`config.mk`:
```
export PLATFORM = ihp-sg13g2
export DESIGN_NAME = writeback_cycle
export DESIGN_NICKNAME = d
export VERILOG_FILES = /design/src/rtl/writeback_cycle_pkg.sv /design/src/rtl/writeback_cycle_mem_access_ctrl.sv /design/src/rtl/writeback_cycle.sv
export SDC_FILE = /design/constraint.sdc
export NUM_CORES = 1
export LEC_CHECK = 0
export BUFFER_PORTS_ARGS = -buffer_cell sg13g2_buf_1
export CORE_ASPECT_RATIO = 0.6
export CORE_MARGIN = 22
export CORE_UTILIZATION = 56
export DETAILED_ROUTE_END_ITERATION = 7
export PLACE_DENSITY = 0.87
export SYNTH_ARGS = -nofsm -noshare
export SYNTH_HDL_FRONTEND = slang
export SYNTH_HIERARCHICAL = 1
export SYNTH_SLANG_ARGS = --single-unit
```
`constraint.sdc`:
```
create_clock -name clk -period 1.5 [get_ports clk]
set_input_delay 0.075 -clock clk [delete_from_list [all_inputs] [get_ports clk]]
set_output_delay 0.075 -clock clk [all_outputs]
set_load 0.02 [all_outputs]
```
`src/rtl/writeback_cycle_pkg.sv`:
```
`default_nettype none
// ============================================================================
// Module  : writeback_cycle_pkg
// Brief   : Shared types and constants for the M->W write-back stage.
// Revision: 1.0 - initial release
// ============================================================================
package writeback_cycle_pkg;

    localparam int c_DATA_W = 32;

    localparam logic c_RESULT_ALU = 1'b0;
    localparam logic c_RESULT_MEM = 1'b1;

    typedef enum logic [1:0] {
        IDLE   = 2'd0,
        ACCESS = 2'd1,
        DONE   = 2'd2
    } memState_t;

    // Any valid load or store needs the data-memory port.
    function automatic logic isMemOp(input logic valid, input logic memWrite,
                                     input logic resultSrc);
        return valid & (memWrite | (resultSrc == c_RESULT_MEM));
    endfunction

endpackage
`default_nettype wire

```
`src/rtl/writeback_cycle_mem_access_ctrl.sv`:
```
`default_nettype none
// ============================================================================
// Module  : writeback_cycle_mem_access_ctrl
// Brief   : Data-memory handshake FSM with timeout, stall generation and load capture.
// Revision: 1.0 - initial release
// ============================================================================
module writeback_cycle_mem_access_ctrl
    import writeback_cycle_pkg::*;
#(
    parameter int DATA_W  = c_DATA_W,
    parameter int ADDR_W  = 32,
    parameter int TIMEOUT = 16
) (
    input  logic              clk,
    input  logic              rst,
    input  logic              memOp,
    input  logic              memWrite,
    input  logic              isLoad,
    input  logic [DATA_W-1:0] addrIn,
    input  logic [DATA_W-1:0] wdataIn,
    output logic              stall,
    output logic              dmem_req,
    output logic              dmem_we,
    output logic [ADDR_W-1:0] dmem_addr,
    output logic [DATA_W-1:0] dmem_wdata,
    input  logic [DATA_W-1:0] dmem_rdata,
    input  logic              dmem_ack,
    output logic              dmem_err,
    output logic [DATA_W-1:0] loadData
);

    localparam int CNT_W = $clog2(TIMEOUT + 1);

    memState_t          r_state;
    memState_t          w_next;
    logic [CNT_W-1:0]   r_count;
    logic               w_timeout;

    // Ack takes priority over an expiring counter in the same cycle.
    assign w_timeout = (r_state == ACCESS) && !dmem_ack
                       && (r_count == CNT_W'(TIMEOUT - 1));
    assign stall     = ((r_state == IDLE) && memOp) || (r_state == ACCESS);

    always_comb begin
        w_next = r_state;
        case (r_state)
            IDLE:    if (memOp) w_next = ACCESS;
            ACCESS:  if (dmem_ack || w_timeout) w_next = DONE;
            DONE:    w_next = IDLE;
            default: w_next = IDLE;
        endcase
    end

    always_ff @(posedge clk or negedge rst) begin
        if (!rst) begin
            r_state    <= IDLE;
            r_count    <= '0;
            dmem_req   <= 1'b0;
            dmem_we    <= 1'b0;
            dmem_addr  <= '0;
            dmem_wdata <= '0;
            dmem_err   <= 1'b0;
            loadData   <= '0;
        end else begin
            r_state <= w_next;
            case (r_state)
                IDLE: begin
                    if (memOp) begin
                        dmem_req   <= 1'b1;
                        dmem_we    <= memWrite;
                        dmem_addr  <= ADDR_W'(addrIn);
                        dmem_wdata <= wdataIn;
                        r_count    <= '0;
                    end
                end
                ACCESS: begin
                    if (dmem_ack) begin
                        dmem_req <= 1'b0;
                        dmem_we  <= 1'b0;
                        if (isLoad) loadData <= dmem_rdata;
                    end else if (w_timeout) begin
                        dmem_req <= 1'b0;
                        dmem_we  <= 1'b0;
                        dmem_err <= 1'b1;
                        loadData <= '0;
                    end else begin
                        r_count <= r_count + 1'b1;
                    end
                end
                default: ;
            endcase
        end
    end

endmodule
`default_nettype wire

```
`src/rtl/writeback_cycle.sv`:
```
`default_nettype none
// ============================================================================
// Module  : writeback_cycle
// Brief   : M->W stage: data-memory access, W pipeline register and result mux.
// Revision: 1.0 - initial release
// ============================================================================
module writeback_cycle
    import writeback_cycle_pkg::*;
#(
    parameter int DATA_W  = c_DATA_W,
    parameter int ADDR_W  = 32,
    parameter int TIMEOUT = 16
) (
    input  logic              clk,
    input  logic              rst,
    input  logic              ValidM,
    input  logic              RegWriteM,
    input  logic              ResultSrcM,
    input  logic              MemWriteM,
    input  logic [DATA_W-1:0] ALUResultM,
    input  logic [DATA_W-1:0] WriteDataM,
    input  logic [4:0]        RDM,
    output logic              StallM,
    output logic              dmem_req,
    output logic              dmem_we,
    output logic [ADDR_W-1:0] dmem_addr,
    output logic [DATA_W-1:0] dmem_wdata,
    input  logic [DATA_W-1:0] dmem_rdata,
    input  logic              dmem_ack,
    output logic              dmem_err,
    output logic              RegWriteW,
    output logic [4:0]        RDW,
    output logic [DATA_W-1:0] ResultW
);

    logic              w_memOp;
    logic              w_regWrite;
    logic [DATA_W-1:0] w_loadData;
    logic [DATA_W-1:0] w_result;

    assign w_memOp    = isMemOp(ValidM, MemWriteM, ResultSrcM);
    // Stores and x0 destinations never reach the register file.
    assign w_regWrite = ValidM & RegWriteM & ~MemWriteM & (RDM != 5'd0);
    assign w_result   = (ResultSrcM == c_RESULT_MEM) ? w_loadData : ALUResultM;

    writeback_cycle_mem_access_ctrl #(
        .DATA_W  (DATA_W),
        .ADDR_W  (ADDR_W),
        .TIMEOUT (TIMEOUT)
    ) u_memAccessCtrl (
        .clk        (clk),
        .rst        (rst),
        .memOp      (w_memOp),
        .memWrite   (MemWriteM),
        .isLoad     (ResultSrcM),
        .addrIn     (ALUResultM),
        .wdataIn    (WriteDataM),
        .stall      (StallM),
        .dmem_req   (dmem_req),
        .dmem_we    (dmem_we),
        .dmem_addr  (dmem_addr),
        .dmem_wdata (dmem_wdata),
        .dmem_rdata (dmem_rdata),
        .dmem_ack   (dmem_ack),
        .dmem_err   (dmem_err),
        .loadData   (w_loadData)
    );

    always_ff @(posedge clk or negedge rst) begin
        if (!rst) begin
            RegWriteW <= 1'b0;
            RDW       <= '0;
            ResultW   <= '0;
        end else if (StallM) begin
            RegWriteW <= 1'b0;
        end else begin
            RegWriteW <= w_regWrite;
            RDW       <= RDM;
            ResultW   <= w_result;
        end
    end

endmodule
`default_nettype wire

```
==> results of run 1 <==
==> placed cells by master (no fill, tap or decap), drive strengths merged, types with 4 or more instances in the layout <==
cell / instances
inv: 23
a21o: 35
buf: 359
nor2: 4
nand2b: 36
dlygate4sd3: 99
nand3: 35
nand2: 36
nor2b: 34
mux2: 71
o21ai: 37
a21oi: 68
dfrbpq: 144
and2: 4
==> critical path: stages (launching register included) <==
cell and delay [ns]:
sg13g2_dfrbpq_1 0.22, sg13g2_inv_1 0.05, sg13g2_a21oi_1 0.15, sg13g2_buf_1 0.26, sg13g2_buf_1 0.16, sg13g2_buf_1 0.14
==> per-layer routing <==
metal	share of wire (%)	GRT usage [%]	routed length, µm
Metal3	39	16.3	12900
Metal2	56	33.7	18600
Metal5	0.060	0	20
Metal4	5.0	0.474	1660
==> synthesized netlist by cell type (all sizes together) <==
| master | count |
|---|---|
| buf | 40 |
| nor4 | 2 |
| nand2b | 36 |
| mux2 | 71 |
| nor3 | 2 |
| or2 | 1 |
| nor2 | 4 |
| nand3 | 35 |
| o21ai | 37 |
| and2 | 4 |
| or3 | 1 |
| a21o | 35 |
| inv | 7 |
| dfrbpq | 144 |
| nor2b | 34 |
| a21oi | 68 |
| nand4 | 1 |
| nand2 | 36 |
==> state kept, by name, summed over array words and instances (netlist names), 2 cells and up <==
signal / flops
RDW: 5
ResultW: 32
u_memAccessCtrl/dmem_addr: 32
u_memAccessCtrl/dmem_wdata: 32
u_memAccessCtrl/loadData: 32
u_memAccessCtrl/r_count: 5
u_memAccessCtrl/r_state: 2
==> how the worst max path moves through the flow <==
| stage | cells after the start | end | from | slack, ns |
|---|---|---|---|---|
| 2_1_floorplan | 9 | RDW[0] | ResultSrcM | 0.40 |
| 3_3_place_gp | 9 | ResultW[21] | ResultSrcM | 0.25 |
| 3_5_place_dp | 8 | u_memAccessCtrl/loadData[21] | ResultSrcM | 0.19 |
| 4_1_cts | 5 | StallM | u_memAccessCtrl/r_state[0] | 0.11 |
| 5_1_grt | 5 | StallM | u_memAccessCtrl/r_state[0] | 0.01 |
| 6_report | 5 | StallM | u_memAccessCtrl/r_state[0] | 0.09 |
==> stage by stage <==
stage | total power [mW] | area (µm²) | instances | utilization, % | setup slack (ns)
floorplan | 9.62 | 11800 | 558 | - | 0.397
global placement | 10.6 | 13500 | 828 | 66.0 | 0.247
detailed placement | 10.8 | 13500 | 828 | 66.0 | 0.193
CTS | 15.6 | 16700 | 992 | 81.6 | 0.106
global route | 16.3 | 16700 | 992 | 81.6 | 0.0137
finish | 15.8 | 16700 | 992 | 81.6 | 0.0911
==> area by class of cell <==
| class | instances | share of cell area [%] |
|---|---|---|
| Clock inverter | 16 | 0.520 |
| Multi-Input combinational cell | 367 | 24.6 |
| Sequential cell | 144 | 42.1 |
| Clock buffer | 49 | 8.98 |
| Inverter | 7 | 0.228 |
| Timing Repair Buffer | 409 | 23.5 |
==> repair_timing <==
action,CTS,global route
endpoints found under the hold margin,116,0
endpoints found under the setup margin,0,0
hold buffers,99,0
==> report_power, final <==
part / internal [mW] / total (mW) / switching (mW)
combinational: 1.41 / 3.25 / 1.84
clock: 3.19 / 4.63 / 1.44
sequential: 7.21 / 7.89 / 0.678
==> logic make-up (layout without fill, tap and decap cells) <==
| family | after synthesis | after routing | synth area share [%] |
|---|---|---|---|
| AND/OR/NAND/NOR | 156 | 156 | 12.1 |
| buffers and inverters | 47 | 481 | 5.41 |
| multiplexers | 71 | 71 | 10.9 |
| AO/OA/AOI/OAI | 140 | 140 | 11.8 |
| flip-flops | 144 | 144 | 59.7 |
==> metrics.txt, run 1 <==
# TYPE chip_impl_metric gauge
chip_impl_metric{name="floorplan.die.height",unit="µm"} 157
chip_impl_metric{name="diodes",unit=""} 0
chip_impl_metric{name="grt_util_all_layers",unit="%"} 12.0
chip_impl_metric{name="drc",unit=""} 0
chip_impl_metric{name="finalCritPeriodShare",unit="%"} 93.9
chip_impl_metric{name="htreeDepth",unit=""} 5
chip_impl_metric{name="core.rowCount",unit=""} 29
chip_impl_metric{name="ir_worst_vdd",unit="mV"} 13.0
chip_impl_metric{name="crit_arrival",unit="ns"} 1.33
chip_impl_metric{name="final.min_clock_period",unit="ns"} 1.41
chip_impl_metric{name="final-setup-viol-count",unit=""} 0
chip_impl_metric{name="ant_nets",unit=""} 0
chip_impl_metric{name="finalNetCount",unit=""} 1086
chip_impl_metric{name="max_fanout_violation_count",unit=""} 1
chip_impl_metric{name="synth_nets",unit=""} 666
chip_impl_metric{name="hold_viol_final",unit=""} 0
chip_impl_metric{name="die_width",unit="µm"} 232
chip_impl_metric{name="initial_utilization",unit="%"} 57.6
chip_impl_metric{name="worst_r2r_path_depth",unit=""} 6
chip_impl_metric{name="clkTransAtPathRegs",unit="ns"} 0.03
chip_impl_metric{name="synth.distinct_cells",unit=""} 25
chip_impl_info{name="min_from",value="dmem_rdata[13]"} 1
chip_impl_info{name="synth.area.top_cells",value="sg13g2_dfrbpq_1 60%, sg13g2_mux2_1 11%, sg13g2_a21oi_1 5.2%"} 1
chip_impl_info{name="failed_checks",value="fanout limit"} 1
chip_impl_metric{name="coreArea",unit="µm²"} 20500
chip_impl_metric{name="drive_gt1_share",unit="%"} 8.27
chip_impl_metric{name="syn_area_per_cell",unit="µm²"} 21.2
chip_impl_metric{name="largest_net_degree_at_the_start_of_global_routing",unit=""} 17
chip_impl_metric{name="antenna_found_initial",unit=""} 0
chip_impl_info{name="synth_top_cell_by_area",value="sg13g2_dfrbpq_1"} 1
chip_impl_metric{name="tap-cell-count",unit=""} 0
chip_impl_metric{name="ff_latch_area",unit="µm²"} 7050
chip_impl_metric{name="n_fill_cell",unit=""} 687
chip_impl_metric{name="finalClockSkew",unit="ns"} 0.0112
chip_impl_metric{name="detailed_place_hpwl",unit="mm"} 21.7
chip_impl_metric{name="ctsResizeCount",unit=""} 0
chip_impl_info{name="tritoncts_clock_tree",value="done"} 1
chip_impl_metric{name="synth_area",unit="µm²"} 11800
chip_impl_metric{name="grt_pass1_vias",unit=""} 6229
chip_impl_metric{name="worst_skew_pair.late_latency",unit="ns"} 0.37
chip_impl_metric{name="drt_pass1_iterations",unit=""} 5
chip_impl_info{name="rsz_0062_raised_after_global_routing",value="false"} 1
chip_impl_metric{name="timing.critical_path.fanout_max",unit=""} 8
chip_impl_metric{name="r2r_slack",unit="ns"} 0.18
chip_impl_metric{name="timing.fmax",unit="MHz"} 710
chip_impl_metric{name="detailroute.via_count",unit=""} 6165
chip_impl_metric{name="max_slew.worst_pin.slew",unit="ns"} 0.267
chip_impl_metric{name="yosysWarnings",unit=""} 4
chip_impl_metric{name="min_path_cells",unit=""} 4
chip_impl_info{name="worstSetupPathType",value="flop to output port"} 1
chip_impl_metric{name="io-pin-count",unit=""} 214
chip_impl_metric{name="leakagePower",unit="nW"} 404
chip_impl_metric{name="cts_buffers",unit=""} 49
chip_impl_metric{name="tritoncts_num_sinks",unit=""} 144
chip_impl_info{name="cts.root.buffer_cell",value="sg13g2_buf_8"} 1
chip_impl_metric{name="final_max_slew_viol_count",unit=""} 0
chip_impl_metric{name="grt_pass1_wl",unit="mm"} 49.0
chip_impl_metric{name="power_per_cell_area",unit="nW/µm²"} 942
chip_impl_metric{name="ctsLongestPathBuffers",unit=""} 3
chip_impl_info{name="timing.rr.end",value="u_memAccessCtrl/loadData[8]"} 1
chip_impl_metric{name="register_bit_total_from_synthesis",unit=""} 144
chip_impl_metric{name="post_drt_wl_per_cell",unit="µm"} 33.5
chip_impl_metric{name="timing.hold.ws",unit="ns"} 0.0205
chip_impl_metric{name="synth_cells",unit=""} 558
chip_impl_metric{name="gp_routability_congestion",unit=""} 0.588
chip_impl_info{name="whs_endpoint",value="u_memAccessCtrl/loadData[13]"} 1
chip_impl_metric{name="max_cap_viol_count",unit=""} 0
chip_impl_metric{name="multi_input_gate_area",unit="µm²"} 4120
chip_impl_metric{name="globalRoute.totalOverflow",unit=""} 0
chip_impl_metric{name="numPortBuffers",unit=""} 213
chip_impl_metric{name="ys_seq_area_share",unit="%"} 59.7
chip_impl_info{name="r2r_start",value="u_memAccessCtrl/r_state[0]"} 1
chip_impl_info{name="hold_path.class",value="primary input to flop"} 1
chip_impl_metric{name="die-area",unit="µm²"} 36200
chip_impl_metric{name="route.final.wire_length",unit="mm"} 33.2
chip_impl_info{name="setup.worst_path.end_class",value="output port"} 1
chip_impl_metric{name="area_delta_synth_final",unit="%"} 41.7
chip_impl_metric{name="post-synth-top-area-fraction",unit="%"} 59.7
chip_impl_metric{name="timing.setup.tns",unit="ns"} 0
chip_impl_metric{name="routed_via_density",unit=""} 6.21
chip_impl_metric{name="timing.slew.headroom",unit="%"} 89.4
chip_impl_metric{name="detailedRoute.firstIterationViolations",unit=""} 443
chip_impl_info{name="critical_path.startpoint_type",value="flop"} 1
chip_impl_info{name="outcome",value="finished with violations"} 1
chip_impl_metric{name="worst_ep_required_time",unit="ns"} 1.42
chip_impl_metric{name="post-cts-setup-buffers",unit=""} 0
Note: power is estimated with default switching activity, not from simulation.
==> run 2: changes to the inputs <==
--- a/config.mk
+++ b/config.mk
@@ -8,9 +8,9 @@
 export BUFFER_PORTS_ARGS = -buffer_cell sg13g2_buf_1
 export CORE_ASPECT_RATIO = 0.6
 export CORE_MARGIN = 22
-export CORE_UTILIZATION = 56
+export CORE_UTILIZATION = 55
 export DETAILED_ROUTE_END_ITERATION = 7
-export PLACE_DENSITY = 0.87
+export PLACE_DENSITY = 0.86
 export SYNTH_ARGS = -nofsm -noshare
 export SYNTH_HDL_FRONTEND = slang
 export SYNTH_HIERARCHICAL = 1
==> run 2 against run 1 <==
Compared with the run above:
- the run still ends with fanout limit unresolved
- combinational power decreased by 2%
- worst hold slack better by 0.0019 ns
- via count down 2.3%
- largest cell class unchanged
- count of clock-buffer cells in the layout stayed put
- largest power group unchanged
- global-route usage fell by 0.55 points
- sequential power about the same
- sequential share of layout area increased by 0.22 points
- routed wire length down 4.6%
- clock skew grew 0.0023 ns
==> metrics.txt, run 2 (synthesis results as in run 1) <==
# TYPE chip_impl_metric gauge
chip_impl_metric{name="gp_routability_congestion",unit=""} 0.621
chip_impl_metric{name="ant_nets",unit=""} 0
chip_impl_metric{name="tritoncts_num_sinks",unit=""} 144
chip_impl_metric{name="summed_area_of_non_filler_cells_in_the_final_layout",unit="µm²"} 16700
chip_impl_metric{name="finalNetCount",unit=""} 1079
chip_impl_metric{name="final_max_slew_viol_count",unit=""} 0
chip_impl_metric{name="timing.setup.tns",unit="ns"} 0
chip_impl_metric{name="cts_buffers",unit=""} 49
chip_impl_metric{name="detailedRoute.firstIterationViolations",unit=""} 498
chip_impl_metric{name="numPortBuffers",unit=""} 213
chip_impl_metric{name="crit_arrival",unit="ns"} 1.66
chip_impl_metric{name="n_fill_cell",unit=""} 726
chip_impl_info{name="most-common-layout-cells",value="293 x sg13g2_buf_1, 144 x sg13g2_dfrbpq_1, 96 x sg13g2_dlygate4sd3_1"} 1
chip_impl_metric{name="antenna_found_initial",unit=""} 0
chip_impl_metric{name="globalRoute.totalOverflow",unit=""} 0
chip_impl_info{name="cts.root.buffer_cell",value="sg13g2_buf_8"} 1
chip_impl_metric{name="core.rowCount",unit=""} 29
chip_impl_metric{name="timing.slew.headroom",unit="%"} 87.0
chip_impl_info{name="hold_path.class",value="primary input to flop"} 1
chip_impl_metric{name="finalClockSkew",unit="ns"} 0.0135
chip_impl_metric{name="route.metal3.wl",unit="mm"} 13.2
chip_impl_info{name="critical_path.startpoint_type",value="flop"} 1
chip_impl_metric{name="ir_worst_vdd",unit="mV"} 40.3
chip_impl_metric{name="detailroute.via_count",unit=""} 6022
chip_impl_metric{name="die-area",unit="µm²"} 36700
chip_impl_metric{name="final.min_clock_period",unit="ns"} 1.41
chip_impl_metric{name="drt_metal2_wl",unit="mm"} 17.0
chip_impl_metric{name="timing.hold.ws",unit="ns"} 0.0225
chip_impl_metric{name="timing.fmax",unit="MHz"} 708
chip_impl_metric{name="grt_pass1_vias",unit=""} 6238
chip_impl_metric{name="power_per_cell_area",unit="nW/µm²"} 942
chip_impl_metric{name="ctsLongestPathBuffers",unit=""} 3
chip_impl_info{name="rsz_0062_raised_after_global_routing",value="false"} 1
chip_impl_metric{name="post-cts-setup-buffers",unit=""} 0
chip_impl_metric{name="coreArea",unit="µm²"} 20700
chip_impl_metric{name="worst_skew_pair.late_latency",unit="ns"} 0.37
chip_impl_metric{name="drc",unit=""} 0
chip_impl_metric{name="hold_viol_final",unit=""} 0
chip_impl_info{name="outcome",value="finished with violations"} 1
chip_impl_info{name="setup.worst_path.end_class",value="flop"} 1
chip_impl_info{name="worstSetupPathType",value="flop to flop"} 1
chip_impl_metric{name="max_cap_viol_count",unit=""} 0
chip_impl_metric{name="area_delta_synth_final",unit="%"} 41.0
chip_impl_metric{name="drt_pass1_iterations",unit=""} 5
chip_impl_metric{name="routed_via_density",unit=""} 6.11
chip_impl_metric{name="grt_pass1_wl",unit="mm"} 47.5
chip_impl_metric{name="initial_utilization",unit="%"} 57.0
chip_impl_metric{name="largest_net_degree_at_the_start_of_global_routing",unit=""} 17
chip_impl_metric{name="detailed_place_hpwl",unit="mm"} 22.3
chip_impl_metric{name="worst_ep_required_time",unit="ns"} 1.74
chip_impl_metric{name="dr_wl_metal4",unit="mm"} 1.56
chip_impl_metric{name="htreeDepth",unit=""} 5
chip_impl_metric{name="io-pin-count",unit=""} 214
chip_impl_metric{name="max_slew.worst_pin.slew",unit="ns"} 0.327
chip_impl_metric{name="max_fanout_violation_count",unit=""} 1
chip_impl_metric{name="final-setup-viol-count",unit=""} 0
chip_impl_metric{name="grt_util_all_layers",unit="%"} 11.5
chip_impl_metric{name="floorplan.die.height",unit="µm"} 158
chip_impl_metric{name="post_drt_wl_per_cell",unit="µm"} 32.1
chip_impl_metric{name="tap-cell-count",unit=""} 0
chip_impl_info{name="failed_checks",value="fanout limit"} 1
chip_impl_metric{name="clkTransAtPathRegs",unit="ns"} 0.03
chip_impl_metric{name="placedInstanceArea",unit="µm²"} 13500
chip_impl_metric{name="die_width",unit="µm"} 233
chip_impl_metric{name="drive_gt1_share",unit="%"} 8.53
chip_impl_metric{name="timing.critical_path.fanout_max",unit=""} 8
chip_impl_info{name="most_frequent_standard_cell_in_the_layout_excluding_fill_and_tap_cells",value="sg13g2_buf_1"} 1
chip_impl_metric{name="leakagePower",unit="nW"} 420
chip_impl_metric{name="route.final.wire_length",unit="mm"} 31.7
chip_impl_metric{name="total_power",unit="mW"} 15.7
chip_impl_info{name="tritoncts_clock_tree",value="done"} 1
chip_impl_metric{name="finalCritPeriodShare",unit="%"} 94.2
==> run 2: cell types whose count changed in the layout (fill, tap and decap cells not counted), sizes merged <==
cell	change
antennanp	+1
dlygate4sd3	-3
buf	-4
==> run 2: timing repair <==
| action | in CTS | in global routing |
|---|---|---|
| setup endpoints to repair | 0 | 0 |
| hold buffers | 96 | 0 |
| hold endpoints to repair | 120 | 0 |
| resized for setup | 0 | 0 |
==> run 2: where the power goes <==
group,switching [mW],internal [mW]
Sequential,0.678,7.21
Clock,1.42,3.19
Combinational,1.80,1.40
Total,3.89,11.8
==> run 2: worst max-delay path, stage by stage, from the launching register on <==
cell and delay [ns]:
sg13g2_dfrbpq_1 0.20, sg13g2_inv_1 0.04, sg13g2_a21oi_1 0.08, sg13g2_buf_2 0.14, sg13g2_buf_1 0.19, sg13g2_nor4_1 0.21
sg13g2_dlygate4sd3_1 0.43
==> run 2: worst paths after layout <==
check	endpoint	from	slack [ns]	cells after the start
setup / recovery	RegWriteW	u_memAccessCtrl/r_state[0]	0.09	6
hold / removal	u_memAccessCtrl/loadData[3]	dmem_rdata[3]	0.02	4
setup reg to reg	RegWriteW	u_memAccessCtrl/r_state[0]	0.09	6
hold reg to reg	ResultW[18]	ResultW[18]	0.29	2
max in group asynchronous	u_memAccessCtrl/dmem_wdata[6]	rst	0.90	3
min in group asynchronous	u_memAccessCtrl/dmem_addr[11]	rst	0.22	2
==> run 2: layout make-up <==
type	instances	area, µm²	area share, %
sequential	144	7050	42.3
timing repair buffer	402	3850	23.1
antenna	1	5.44	0.0327
multi-input combinational	367	4120	24.7
inverter	7	38.1	0.229
clock buffer	49	1500	9.03
clock inverter	16	87.1	0.523
==> run 2: routing by layer <==
layer / vias to the layer above / global-route usage (%)
Metal5: - / 0
Metal4: 2 / 1.04
Metal3: 210 / 17.0
Metal2: 2908 / 29.7
Metal1: 2902 / -
==> run 2: through the flow <==
stage	util, %	cells	worst slack [ns]
floorplan	-	558	0.397
global placement	65.1	824	0.241
detailed placement	65.1	824	0.171
CTS	80.3	985	0.157
global route	80.3	985	0.0249
finish	80.4	986	0.0871
==> run 3: changes to the inputs <==
--- a/config.mk
+++ b/config.mk
@@ -5,11 +5,13 @@
 export SDC_FILE = /design/constraint.sdc
 export NUM_CORES = 1
 export LEC_CHECK = 0
+export ABC_CLOCK_PERIOD_IN_PS = 1500
 export BUFFER_PORTS_ARGS = -buffer_cell sg13g2_buf_1
 export CORE_ASPECT_RATIO = 0.6
 export CORE_MARGIN = 22
 export CORE_UTILIZATION = 55
 export DETAILED_ROUTE_END_ITERATION = 7
+export GPL_TIMING_DRIVEN = 0
 export PLACE_DENSITY = 0.86
 export SYNTH_ARGS = -nofsm -noshare
 export SYNTH_HDL_FRONTEND = slang
==> run 3 against run 2 <==
Compared with the run above:
- the run still ends with fanout limit unresolved
- total power up 1.2%
- largest power group unchanged
- count of clock-buffer cells in the layout unchanged
- largest cell class unchanged
- via count up 3.4%
- first-iteration DRC count down 12%
- design area up 2.8%
==> metrics.txt, run 3 (synthesis results as in run 1) <==
# TYPE chip_impl_metric gauge
chip_impl_info{name="outcome",value="finished with violations"} 1
chip_impl_info{name="failed_checks",value="fanout limit"} 1
chip_impl_metric{name="initial_utilization",unit="%"} 57.0
chip_impl_metric{name="globalRoute.totalOverflow",unit=""} 0
chip_impl_metric{name="largest_net_degree_at_the_start_of_global_routing",unit=""} 17
chip_impl_metric{name="grt_pass1_vias",unit=""} 6471
chip_impl_metric{name="timing.slew.headroom",unit="%"} 85.1
chip_impl_metric{name="worst_ep_required_time",unit="ns"} 1.74
chip_impl_metric{name="detailed_place_hpwl",unit="mm"} 23.9
chip_impl_metric{name="max_cap_viol_count",unit=""} 0
chip_impl_metric{name="finalClockSkew",unit="ns"} 0.00442
chip_impl_info{name="uppermost_layer_routed",value="Metal4"} 1
chip_impl_metric{name="grt_pass1_wl",unit="mm"} 51.0
chip_impl_metric{name="route.metal3.wl",unit="mm"} 14.6
chip_impl_metric{name="tap-cell-count",unit=""} 0
chip_impl_info{name="cts.root.buffer_cell",value="sg13g2_buf_8"} 1
chip_impl_metric{name="layout_setup_ws",unit="ns"} 0.0628
chip_impl_metric{name="finalNetCount",unit=""} 1099
chip_impl_metric{name="die_width",unit="µm"} 233
chip_impl_info{name="most_frequent_standard_cell_in_the_layout_excluding_fill_and_tap_cells",value="sg13g2_buf_1"} 1
chip_impl_metric{name="drt_metal2_wl",unit="mm"} 18.3
chip_impl_metric{name="final-setup-viol-count",unit=""} 0
chip_impl_info{name="worstSetupPathType",value="flop to flop"} 1
chip_impl_metric{name="ir_worst_vdd",unit="mV"} 16.6
chip_impl_info{name="r2r_start",value="u_memAccessCtrl/r_state[0]"} 1
chip_impl_info{name="rsz_0062_raised_after_global_routing",value="false"} 1
chip_impl_metric{name="preCtsSetupSlack",unit="ns"} -0.432
chip_impl_metric{name="coreArea",unit="µm²"} 20700
chip_impl_metric{name="max_fanout_violation_count",unit=""} 1
chip_impl_metric{name="diodes",unit=""} 0
chip_impl_metric{name="antenna_found_initial",unit=""} 0
chip_impl_metric{name="detailedRoute.firstIterationViolations",unit=""} 440
chip_impl_metric{name="final.min_clock_period",unit="ns"} 1.44
chip_impl_info{name="setup.worst_path.end_class",value="flop"} 1
chip_impl_metric{name="drc",unit=""} 0
chip_impl_metric{name="max_slew.worst_pin.slew",unit="ns"} 0.373
chip_impl_metric{name="finalCritPeriodShare",unit="%"} 95.8
chip_impl_metric{name="cts_buffers",unit=""} 49
chip_impl_metric{name="hold_viol_final",unit=""} 0
chip_impl_metric{name="route.final.wire_length",unit="mm"} 34.6
chip_impl_metric{name="dr_wl_metal4",unit="mm"} 1.76
chip_impl_metric{name="leakagePower",unit="nW"} 408
chip_impl_metric{name="numPortBuffers",unit=""} 212
chip_impl_info{name="tritoncts_clock_tree",value="done"} 1
chip_impl_info{name="timing.rr.end",value="RegWriteW"} 1
chip_impl_metric{name="detailroute.via_count",unit=""} 6229
chip_impl_info{name="critical_path.startpoint_type",value="flop"} 1
chip_impl_metric{name="ctsResizeCount",unit=""} 0
chip_impl_metric{name="power_per_cell_area",unit="nW/µm²"} 927
chip_impl_metric{name="die-area",unit="µm²"} 36700
chip_impl_metric{name="grt_util_all_layers",unit="%"} 12.5
chip_impl_metric{name="timing.fmax",unit="MHz"} 696
chip_impl_metric{name="final_max_slew_viol_count",unit=""} 0
chip_impl_info{name="critPathCapture",value="RegWriteW"} 1
chip_impl_metric{name="ctsLongestPathBuffers",unit=""} 3
chip_impl_info{name="most-common-layout-cells",value="287 x sg13g2_buf_1, 144 x sg13g2_dfrbpq_1, 105 x sg13g2_dlygate4sd3_1"} 1
chip_impl_metric{name="gp_routability_congestion",unit=""} 0.611
chip_impl_info{name="timing.critical_path.from",value="u_memAccessCtrl/r_state[0]"} 1
chip_impl_metric{name="clkTransAtPathRegs",unit="ns"} 0.03
chip_impl_metric{name="tritoncts_num_sinks",unit=""} 144
chip_impl_metric{name="post_drt_wl_per_cell",unit="µm"} 34.5
chip_impl_metric{name="drive_gt1_share",unit="%"} 10.0
chip_impl_metric{name="timing.critical_path.fanout_max",unit=""} 8
chip_impl_metric{name="worst_r2r_path_depth",unit=""} 7
chip_impl_metric{name="final_core_utilization",unit="%"} 82.6
chip_impl_metric{name="ant_nets",unit=""} 0
chip_impl_metric{name="io-pin-count",unit=""} 214
chip_impl_metric{name="core.rowCount",unit=""} 29
chip_impl_metric{name="worst_skew_pair.late_latency",unit="ns"} 0.37
chip_impl_metric{name="r2r_slack",unit="ns"} 0.06
chip_impl_metric{name="routed_via_density",unit=""} 6.20
chip_impl_metric{name="htreeDepth",unit=""} 5
chip_impl_metric{name="drt_pass1_iterations",unit=""} 5
chip_impl_metric{name="crit_arrival",unit="ns"} 1.68
chip_impl_metric{name="area_delta_synth_final",unit="%"} 45.0
chip_impl_info{name="hold_path.class",value="primary input to flop"} 1
chip_impl_metric{name="floorplan.die.height",unit="µm"} 158
-- run 3: timing repair --
action                                 CTS  global route
setup buffers                            1             0
hold buffers                           105             0
setup endpoints to repair               16             0
endpoints found under the hold margin  126             0
-- run 3: worst min-delay path by stage --
stage | startpoint | to | depth (start not counted)
floorplan | MemWriteM | RegWriteW | 1
detailed placement | RegWriteM | RegWriteW | 3
global placement | RegWriteM | RegWriteW | 3
global route | dmem_rdata[0] | u_memAccessCtrl/loadData[0] | 4
finish | dmem_rdata[0] | u_memAccessCtrl/loadData[0] | 4
CTS | dmem_rdata[0] | u_memAccessCtrl/loadData[0] | 4
-- run 3: cell type report --
cell class                 instances  area [µm²]
sequential                       144        7050
inverter                           7        38.1
fill                             663        3600
clock inverter                    16        87.1
timing repair buffer             382        3720
buffer                            40         601
clock buffer                      49        1500
multi-input combinational        367        4120
-- run 3: worst max-delay path: stages, from the launching register on --
cell and delay [ns]:
sg13g2_dfrbpq_1 0.21, sg13g2_inv_1 0.04, sg13g2_a21oi_1 0.18, sg13g2_buf_8 0.15, sg13g2_buf_8 0.08, sg13g2_buf_1 0.17, sg13g2_nor4_1 0.09, sg13g2_dlygate4sd3_1 0.40
-- run 3: routing by layer --
metal   vias up  track usage [%]
Metal1     2947                -
Metal2     3015             32.3
Metal3      267             18.6
Metal4        0            0.756
Metal5        -                0
-- run 3: report_power, final --
group	total, mW	switching [mW]	internal (mW)
sequential	7.87	0.659	7.21
combinational	3.37	1.87	1.49
clock	4.64	1.45	3.19
-- run 3: metrics by stage --
stage | TNS (ns) | hold WS (ns) | power (mW) | instance area [µm²] | std cells
after CTS | 0 | 0.0104 | 15.7 | 17100 | 1005
after global placement | -285.73 | 0.234 | 10.7 | 13400 | 770
final | 0 | 0.0172 | 15.9 | 17100 | 1005
after floorplan | 0 | 0.134 | 9.62 | 11800 | 558
after detailed placement | -10.60 | 0.245 | 11.0 | 13800 | 834
after global routing | 0 | 0.0221 | 16.4 | 17100 | 1005
